`config.mk`:
```
export PLATFORM = asap7
export DESIGN_NAME = exec_wb_unit
export DESIGN_NICKNAME = d
export VERILOG_FILES = /design/src/rtl/proto_pkg.sv /design/src/rtl/alu8.sv /design/src/rtl/exec_wb_unit.sv
export SDC_FILE = /design/constraint.sdc
export NUM_CORES = 1
export LEC_CHECK = 0
export BUFFER_PORTS_ARGS = -buffer_cell BUFx2_ASAP7_75t_R
export CORE_UTILIZATION = 40
export CORNER = TC
export CTS_BUF_LIST = BUFx2_ASAP7_75t_R
export DETAILED_ROUTE_END_ITERATION = 8
export GPL_ROUTABILITY_DRIVEN = 0
export GPL_TIMING_DRIVEN = 0
export PLACE_DENSITY = 0.61
export SYNTH_ARGS = -nofsm -noshare
export SYNTH_HDL_FRONTEND = slang
export SYNTH_HIERARCHICAL = 1
export SYNTH_MINIMUM_KEEP_SIZE = 0
export SYNTH_SLANG_ARGS = --single-unit
export TNS_END_PERCENT = 100
```
`constraint.sdc`:
```
# times in ps, capacitances in fF
create_clock -name clk -period 700 [get_ports clk]
set_clock_uncertainty 20 [all_clocks]
set_input_delay 35 -clock clk [delete_from_list [all_inputs] [get_ports clk]]
set_output_delay 35 -clock clk [all_outputs]
set_load 2 [all_outputs]
```
`src/rtl/proto_pkg.sv`:
```
// rtl/proto_pkg.sv - opcodes and sequencer state encodings shared by exec_wb_unit and alu8
package proto_pkg;

  localparam logic [3:0] OP_NOP = 4'd0;
  localparam logic [3:0] OP_ADD = 4'd1;
  localparam logic [3:0] OP_SUB = 4'd2;
  localparam logic [3:0] OP_AND = 4'd3;
  localparam logic [3:0] OP_OR  = 4'd4;
  localparam logic [3:0] OP_XOR = 4'd5;
  localparam logic [3:0] OP_SHL = 4'd6;
  localparam logic [3:0] OP_SHR = 4'd7;
  localparam logic [3:0] OP_MOV = 4'd8;
  localparam logic [3:0] OP_LDI = 4'd9;
  localparam logic [3:0] OP_MUL = 4'd10;

  typedef enum logic [2:0] {
    S_IDLE = 3'd0,
    S_READ = 3'd1,
    S_EXEC = 3'd2,
    S_MUL  = 3'd3,
    S_WB   = 3'd4
  } state_t;

  // Codes above OP_MUL and OP_NOP itself retire without a register write.
  function automatic logic op_writes(input logic [3:0] op);
    return (op >= OP_ADD) && (op <= OP_MUL);
  endfunction

  // MOV and LDI leave the carry flag as it was.
  function automatic logic op_keeps_carry(input logic [3:0] op);
    return (op == OP_MOV) || (op == OP_LDI);
  endfunction

endpackage

```
`src/rtl/alu8.sv`:
```
// rtl/alu8.sv - combinational ALU for all single-cycle ops
//   op     : opcode
//   a, b   : operands (b carries the immediate for LDI)
//   shamt  : shift amount for SHL/SHR
//   result : truncated result
//   carry  : carry / borrow / last bit shifted out (0 where not meaningful)
module alu8
  import proto_pkg::*;
#(
  parameter int W = 8
) (
  input  logic [3:0]   op,
  input  logic [W-1:0] a,
  input  logic [W-1:0] b,
  input  logic [2:0]   shamt,
  output logic [W-1:0] result,
  output logic         carry
);

  logic [W:0] wide;

  always_comb begin
    result = '0;
    carry  = 1'b0;
    wide   = '0;
    case (op)
      OP_ADD: begin
        wide   = {1'b0, a} + {1'b0, b};
        result = wide[W-1:0];
        carry  = wide[W];
      end
      OP_SUB: begin
        // Bit W of the extended difference is the unsigned borrow.
        wide   = {1'b0, a} - {1'b0, b};
        result = wide[W-1:0];
        carry  = wide[W];
      end
      OP_AND: result = a & b;
      OP_OR:  result = a | b;
      OP_XOR: result = a ^ b;
      OP_SHL: begin
        // The guard bit above the MSB catches the last bit pushed out.
        wide   = {1'b0, a} << shamt;
        result = wide[W-1:0];
        carry  = wide[W];
      end
      OP_SHR: begin
        // The guard bit below the LSB catches the last bit pushed out.
        wide   = {a, 1'b0} >> shamt;
        result = wide[W:1];
        carry  = wide[0];
      end
      OP_MOV: result = a;
      OP_LDI: result = b;
      default: begin
        result = '0;
        carry  = 1'b0;
      end
    endcase
  end

endmodule

```
`src/rtl/exec_wb_unit.sv`:
```
// rtl/exec_wb_unit.sv - multi-cycle execute/write-back sequencer in front of reg_file
//   clk, rst               : clock, synchronous active-high reset
//   in_valid / in_ready    : instruction handshake (ready only in IDLE)
//   op, rd, rs1, rs2, imm  : decoded instruction fields, latched on accept
//   ra, rb / read_a, read_b: operand read port to reg_file
//   wa, wd, we             : write-back port to reg_file
//   flag_z, flag_c         : zero and carry flags, committed at write-back
//   done                   : one-cycle retire pulse
//   busy                   : sequencer not in IDLE
module exec_wb_unit
  import proto_pkg::*;
#(
  parameter int DATA_W = 8,
  parameter int ADDR_W = 4
) (
  input  logic              clk,
  input  logic              rst,
  input  logic              in_valid,
  output logic              in_ready,
  input  logic [3:0]        op,
  input  logic [ADDR_W-1:0] rd,
  input  logic [ADDR_W-1:0] rs1,
  input  logic [ADDR_W-1:0] rs2,
  input  logic [DATA_W-1:0] imm,
  output logic [ADDR_W-1:0] ra,
  output logic [ADDR_W-1:0] rb,
  input  logic [DATA_W-1:0] read_a,
  input  logic [DATA_W-1:0] read_b,
  output logic [ADDR_W-1:0] wa,
  output logic [DATA_W-1:0] wd,
  output logic              we,
  output logic              flag_z,
  output logic              flag_c,
  output logic              done,
  output logic              busy
);

  localparam int CNT_W = $clog2(DATA_W) + 1;

  state_t              state_q, state_d;

  logic [3:0]          op_q;
  logic [ADDR_W-1:0]   rd_q, rs1_q, rs2_q;
  logic [DATA_W-1:0]   imm_q;
  logic [DATA_W-1:0]   opa_q, opb_q;
  logic [DATA_W-1:0]   result_q;
  logic                z_pend_q, c_pend_q;
  logic                flag_z_q, flag_c_q;

  logic [2*DATA_W-1:0] acc_q, mcand_q;
  logic [DATA_W-1:0]   mplier_q;
  logic [CNT_W-1:0]    cnt_q;

  logic [DATA_W-1:0]   alu_b;
  logic [DATA_W-1:0]   alu_res;
  logic                alu_c;
  logic                mul_last;

  // LDI routes its immediate through the ALU's b input.
  assign alu_b    = (op_q == OP_LDI) ? imm_q : opb_q;
  // After DATA_W shift-add steps one extra MUL cycle latches result and flags.
  assign mul_last = (cnt_q == CNT_W'(DATA_W));

  alu8 #(.W(DATA_W)) u_alu (
    .op     (op_q),
    .a      (opa_q),
    .b      (alu_b),
    .shamt  (imm_q[2:0]),
    .result (alu_res),
    .carry  (alu_c)
  );

  always_ff @(posedge clk) begin
    if (rst) begin
      state_q <= S_IDLE;
    end else begin
      state_q <= state_d;
    end
  end

  always_comb begin
    state_d = state_q;
    case (state_q)
      S_IDLE: if (in_valid) state_d = S_READ;
      S_READ: state_d = (op_q == OP_MUL) ? S_MUL : S_EXEC;
      S_EXEC: state_d = op_writes(op_q) ? S_WB : S_IDLE;
      S_MUL:  if (mul_last) state_d = S_WB;
      S_WB:   state_d = S_IDLE;
      default: state_d = S_IDLE;
    endcase
  end

  always_comb begin
    in_ready = 1'b0;
    we       = 1'b0;
    done     = 1'b0;
    busy     = (state_q != S_IDLE);
    if (!rst) begin
      in_ready = (state_q == S_IDLE);
      we       = (state_q == S_WB);
      done     = (state_q == S_WB) || ((state_q == S_EXEC) && !op_writes(op_q));
    end
  end

  always_ff @(posedge clk) begin
    if (rst) begin
      op_q     <= OP_NOP;
      rd_q     <= '0;
      rs1_q    <= '0;
      rs2_q    <= '0;
      imm_q    <= '0;
      opa_q    <= '0;
      opb_q    <= '0;
      result_q <= '0;
      z_pend_q <= 1'b0;
      c_pend_q <= 1'b0;
      flag_z_q <= 1'b0;
      flag_c_q <= 1'b0;
      acc_q    <= '0;
      mcand_q  <= '0;
      mplier_q <= '0;
      cnt_q    <= '0;
    end else begin
      case (state_q)
        S_IDLE: begin
          if (in_valid) begin
            op_q  <= op;
            rd_q  <= rd;
            rs1_q <= rs1;
            rs2_q <= rs2;
            imm_q <= imm;
          end
        end
        S_READ: begin
          // Operands are frozen here, so rd==rs1/rs2 sees the pre-write value.
          opa_q    <= read_a;
          opb_q    <= read_b;
          acc_q    <= '0;
          mcand_q  <= {{DATA_W{1'b0}}, read_a};
          mplier_q <= read_b;
          cnt_q    <= '0;
        end
        S_EXEC: begin
          result_q <= alu_res;
          z_pend_q <= (alu_res == '0);
          c_pend_q <= op_keeps_carry(op_q) ? flag_c_q : alu_c;
        end
        S_MUL: begin
          if (mul_last) begin
            result_q <= acc_q[DATA_W-1:0];
            z_pend_q <= (acc_q[DATA_W-1:0] == '0);
            c_pend_q <= |acc_q[2*DATA_W-1:DATA_W];
          end else begin
            if (mplier_q[0]) begin
              acc_q <= acc_q + mcand_q;
            end
            mcand_q  <= mcand_q << 1;
            mplier_q <= mplier_q >> 1;
            cnt_q    <= cnt_q + 1'b1;
          end
        end
        S_WB: begin
          flag_z_q <= z_pend_q;
          flag_c_q <= c_pend_q;
        end
        default: ;
      endcase
    end
  end

  assign ra     = rs1_q;
  assign rb     = rs2_q;
  assign wa     = rd_q;
  assign wd     = result_q;
  assign flag_z = flag_z_q;
  assign flag_c = flag_c_q;

endmodule

```
Word level (Yosys, flattened, before mapping)
Index checks and enable logic that the tools add are counted.
{"block": "op_classes", "add_sub_neg": 4, "multipliers": 0, "div_mod_pow": 0, "n_lt_le_gt_ge": 2, "eq_ne": 19, "shifts": 2, "mux": 27, "n_bitwise": 3, "n_reduce_logical": 17}
{"operator": "$pmux W8 S9", "count": 1}
{"operator": "$pmux W16 S2", "count": 2}
{"operator": "$mux W16", "count": 3}
{"operator": "$pmux W8 S2", "count": 2}
{"operator": "$mux W8", "count": 3}
{"operator": "$add A16 B16 Y16", "count": 1}
{"operator": "$eq A4 B3 Y1 const B", "count": 4}
{"operator": "$eq A4 B4 Y1 const B", "count": 4}
{"operator": "$logic_not A8 Y1", "count": 2}
{"operator": "$pmux W3 S4", "count": 1}
{"operator": "$add A8 B8 Y9", "count": 1}
{"operator": "$mux W3", "count": 3}
{"operator": "$shl A8 B3 Y9", "count": 1}
{"operator": "$shr A9 B3 Y9", "count": 1}
{"operator": "$sub A8 B8 Y9", "count": 1}
{"operator": "$and A8 B8 Y8", "count": 1}
{"operator": "$eq A4 B2 Y1 const B", "count": 2}
{"operator": "$ne A2 B2 Y1 const B", "count": 4}
{"operator": "$or A8 B8 Y8", "count": 1}
{"operator": "$pmux W4 S2", "count": 1}
{"operator": "$reduce_and A2 Y1", "count": 4}
{"operator": "$reduce_or A8 Y1", "count": 1}
{"operator": "$xor A8 B8 Y8", "count": 1}
{"operator": "$mux W1", "count": 7}
{"operator": "other kinds (17)", "count": 22}
{"block": "totals", "ff_bits": 99, "latch_bits": 0, "ramBits": 0, "rom_bits": 0, "in_bits": 43, "output_inout_bits": 26, "elab_cells": 91, "memories": 0}

Logic depth before layout (Yosys ltp)
{"block": "logic_depth", "word_depth": 6, "mapped_depth": 18, "mapped_depth_nobuf": 16}

By module
The synthesis kept the hierarchy.
{"module": "exec_wb_unit", "n_inst": 1, "cells_each": 642, "area_per_inst_um2": 83.048, "seq_area_each_um2": 28.868}
{"module": "alu8", "n_inst": 1, "cells_each": 277, "area_per_inst_um2": 30.195, "seq_area_each_um2": 0.000}

Least setup slack after synthesis
OpenSTA, ideal clock, no wires.
{"block": "synth_path", "path_type": "register to register", "from": "register op_q[2]", "to": "register z_pend_q", "setup_time_ps": 20.1, "arrival_ps": 527.9, "required_ps": 659.9, "slack_ps": 132.0, "path_stages_with_launch": 19, "n_path_buf": 2, "synth_period_minus_slack_ps": 568.0, "cell_sequence": "DFFHQNx1 -> NAND2x1 -> OR3x1 -> BUFx2 -> NAND2x1 -> OA21x2 -> BUFx3 -> AND2x2 -> FAx1 -> MAJx2 -> MAJx2 -> XNOR2x2 -> AO32x1 -> AO211x2 -> OR4x1 -> OR5x1 -> NOR2x1 -> OR3x1 -> OA211x2"}
{"block": "synth_via", "elab_chain_cells": 6, "elab_cells_between_ends": 18, "cone_classes": "2 x add/sub; 9 x eq/ne; 3 x mux; 3 x bitwise; 1 x reduce/logical"}
{"element": "start, declared", "line_no": "exec_wb_unit.sv:42", "rtl": "logic [3:0] op_q;"}
{"element": "start signal, assigned", "line_no": "exec_wb_unit.sv:127", "rtl": "op_q <= op;"}
{"element": "$eq A4 B4 Y1 (*)", "line_no": "exec_wb_unit.sv:60", "rtl": "assign alu_b = (op_q == OP_LDI) ? imm_q : opb_q;"}
{"element": "$mux W8 (*)", "line_no": "exec_wb_unit.sv:60"}
{"element": "named net alu_b[0]", "line_no": "exec_wb_unit.sv:54", "rtl": "logic [DATA_W-1:0] alu_b;"}
{"element": "$sub A8 B8 Y9 / $add A8 B8 Y9 (equally long branches)", "line_no": "alu8.sv:34, alu8.sv:28"}
{"element": "$pmux W8 S9 (*)", "line_no": "alu8.sv:26", "rtl": "case (op)"}
{"element": "named net alu_res[4]", "line_no": "exec_wb_unit.sv:55", "rtl": "logic [DATA_W-1:0] alu_res;"}
{"element": "$logic_not A8 Y1 (*)", "line_no": "exec_wb_unit.sv:145", "rtl": "z_pend_q <= (alu_res == '0);"}
{"element": "$pmux W1 S2 (*)", "line_no": "exec_wb_unit.sv:124", "rtl": "case (state_q)"}
{"element": "end signal, assigned", "line_no": "exec_wb_unit.sv:145"}
{"element": "end signal, assigned", "line_no": "exec_wb_unit.sv:151", "rtl": "z_pend_q <= (acc_q[DATA_W-1:0] == '0);"}
{"element": "end, declared", "line_no": "exec_wb_unit.sv:47", "rtl": "logic z_pend_q, c_pend_q;"}
Mark *: on every way through the listed nets, which the timed path passes. The rest lies on a longest branch.
A chain may end at the register's enable or synchronous reset.

Worst setup path in the final report
Same ends and word-level chain as after synthesis.

==> impl_metrics.ini <==
[synth]
synthArstFlopShare_pct = 0
syn_nets = 965
synthFlopType = DFFHQNx1
yosys.area.top_type_share_pct = 25.49
yosys_warnings = 33
ys_seq_area_share_pct = 25.49
ys_ff_latch = 99
syn-cell-area_um2 = 113.2
yosysMostFrequentCell = DFFHQNx1
synthTopCellsByArea = DFFHQNx1, OA211x2, NAND2x1
synth.top_cells.by_count = DFFHQNx1, OA211x2, INVx1
syn_inst = 919
avgSynthCellArea_um2 = 0.1232
ys_types = 52
synth_top_area_cell = DFFHQNx1

[power]
power.switching_mw = 0.2090
p_seq_share_pct = 36.8
finalPower_mw = 0.5524
p_leak_nw = 124.6
power_density_nw_per_um2 = 4177
internal_power_mw = 0.3433
netSwitchingFraction_pct = 37.83
combPwrFrac_pct = 47.3
p_clk_share_pct = 15.9
ir_worst_vdd_v = 0.001636

[floorplanning]
die_w_um = 18.83
num_io_pins = 69
start_util_pct = 40.28
fp-row-count = 62
fp.coreArea_um2 = 281.1
fp.dieH_um = 18.83
dieArea_um2 = 354.4

[global_routing]
overflow = 0
grt_use_total_pct = 9.333
grt_max_degree = 20
grt_pass1_vias = 8368
grt_pass1_wl_um = 4328

[critical_path]
worstPathRequired_ps = 742
reg2reg_slack_ps = 78
cp_data_arrival_time_ps = 664
critPathSlowestCell = DFFHQNx1
slowest_delay_ps = 74
r2r_cells = 18
crit_fanout = 10
critPathKind = reg -> reg
path_cells = NAND2x1 > OR3x1 > BUFx2 > NAND2x1 > OA21x2 > BUFx3 > AND2x2 > FAx1 > MAJx2 > MAJx2 > XNOR2x2 > AO32x1 > AO211x2 > OR4x1 > OR5x1 > NOR2x1 > OR3x1 > OA211x2
cp-end-kind = flop
start_kind = flop

[placement]
dp_hpwl_um = 2094
port_buffers = 68

[drt]
wl_per_cell_um = 2.221
route.detailed.drc = 0
avgViaCountPerCell = 7.445
drtIter0Drc = 205
routed_wl_um = 2759
postRouteAntennaNets = 0
drt-pass1-iter-count = 4
vias = 9247

[clocking]
numClockSinks = 99
root_buffer = BUFx2
cts.htree.levels = 3
clk_latency_ps = 78
cts_buffer_depth = 2
clkTransAtPathRegs_ps = 58
cts_resized = 0
cts_buffers = 9
cts_tree = done

[sta]
fin_setup_tns_ps = 0
period_share_pct = 88.80
hold_violations = 0
relSlewSlack_pct = 75.51
final_max_slew_viol_count = 0
fmax_ghz = 1.609
rsz0062_at_grt = false
setup_violations = 0
tightest_slew_ps = 78.36
min_period_ps = 621.6

[hold_path]
hold_depth = 5
min_path_type = in -> reg

[status]
outcome = completed

[cells_and_area]
fill_cells = 1410
final_nets = 1159
antenna_cells = 0
area.growth.synth_to_final_pct = 16.79
drive_gt1_share_pct = 51.43

[run]
cap_violations = 0
-- sequential cells by signal, summed over array words and instances, names as in the netlist, 8 cells and up --
register,count
acc_q,16
imm_q,8
mcand_q,16
mplier_q,8
opa_q,8
opb_q,8
wd,8
-- placed cells by master (no fill, tap or decap), types with 3 or more instances in the layout --
cell type	Yosys	layout
XNOR2x2	22	22
OR5x1	4	4
AO22x1	10	10
BUFx6f	8	8
BUFx2	61	253
AND5x1	6	6
XNOR2x1	3	3
MAJx2	20	20
NAND2x1	74	74
OA21x2	50	50
OR3x1	33	33
BUFx3	9	9
BUFx4f	3	3
AOI211x1	24	24
INVx2	3	3
AO32x1	9	9
NOR2x1	38	38
AOI21x1	18	18
AO211x2	9	9
OR4x1	6	6
OAI21x1	5	5
INVx1	84	84
OA211x2	88	88
NOR3x1	4	4
OR2x2	29	29
XOR2x2	18	18
OAI22x1	6	6
DFFHQNx1	99	99
AND3x1	29	29
AND2x2	33	33
AOI221x1	3	3
AO221x1	13	13
AND4x1	10	10
FAx1	3	3
AO21x1	59	59
-- metal layers --
metal  track usage [%]  wire, um
M2               23.10      1188
M3               18.74      1335
M4               2.169       210
M5               1.117        24
M6                   0         0
M7                   0         0
-- what timing repair did --
action,4_1_cts,5_1_grt
hold buffers,114,1
endpoints found under the hold margin,62,1
setup buffers,0,0
endpoints found under the setup margin,0,0
-- power by group through the flow --
stage / clock network, mW / logic, mW / registers (mW)
after floorplan: 0 / 0.208 / 0.209
after global placement: 0 / 0.245 / 0.211
after detailed placement: 0 / 0.245 / 0.211
after CTS: 0.0897 / 0.260 / 0.203
after global routing: 0.0941 / 0.273 / 0.204
final: 0.0880 / 0.261 / 0.203
-- critical path: cells and delay by family (launching register included) --
family                     cells  cell delay, ps
and+or+nand+nor                8             215
xor gates and xnor gates       1              27
AOI/OAI and AO/OA              4             110
adders and majority gates      3              96
buffers and inverters          2              61
DFF                            1              74
-- metrics by stage --
step                      cells  setup slack, ps  utilization (%)  cell area [um2]  hold WS (ps)
after floorplan             919            132.0                -            113.2         27.57
after global placement     1111            93.80            43.33            121.8         37.23
after detailed placement   1111            92.45            43.33            121.8         37.13
after CTS                  1241            84.04            47.02            132.2       0.02381
after global routing       1242            66.11            47.04            132.3         1.434
final                      1242            78.41            47.04            132.3         3.738
-- cells by family after synthesis --
family / after synthesis / share of synthesized area, %
simple gates: 276 / 22.51
flops: 99 / 25.49
buf+inv: 168 / 9.360
compound gates: 308 / 33.40
fa+ha+maj: 25 / 3.116
xor+xnor: 43 / 6.128
-- cell type report --
type | count | area [um2] | area share, %
multi-input combinational | 652 | 73.77 | 55.78
inverter | 87 | 3.849 | 2.910
sequential | 99 | 28.87 | 21.83
timing repair buffer | 183 | 13.34 | 10.09
clock buffer | 9 | 0.6561 | 0.4961
tap | 124 | 3.616 | 2.734
clock inverter | 7 | 1.400 | 1.058
buffer | 81 | 6.751 | 5.104
-- worst paths after layout --
kind / endpoint / startpoint
worst max-delay path: z_pend_q / op_q[2]
worst min register to register: mplier_q[4] / mplier_q[4]
worst min-delay path: acc_q[8] / rst
worst max register to register: z_pend_q / op_q[2]
Power figures use the tool's default switching activity.
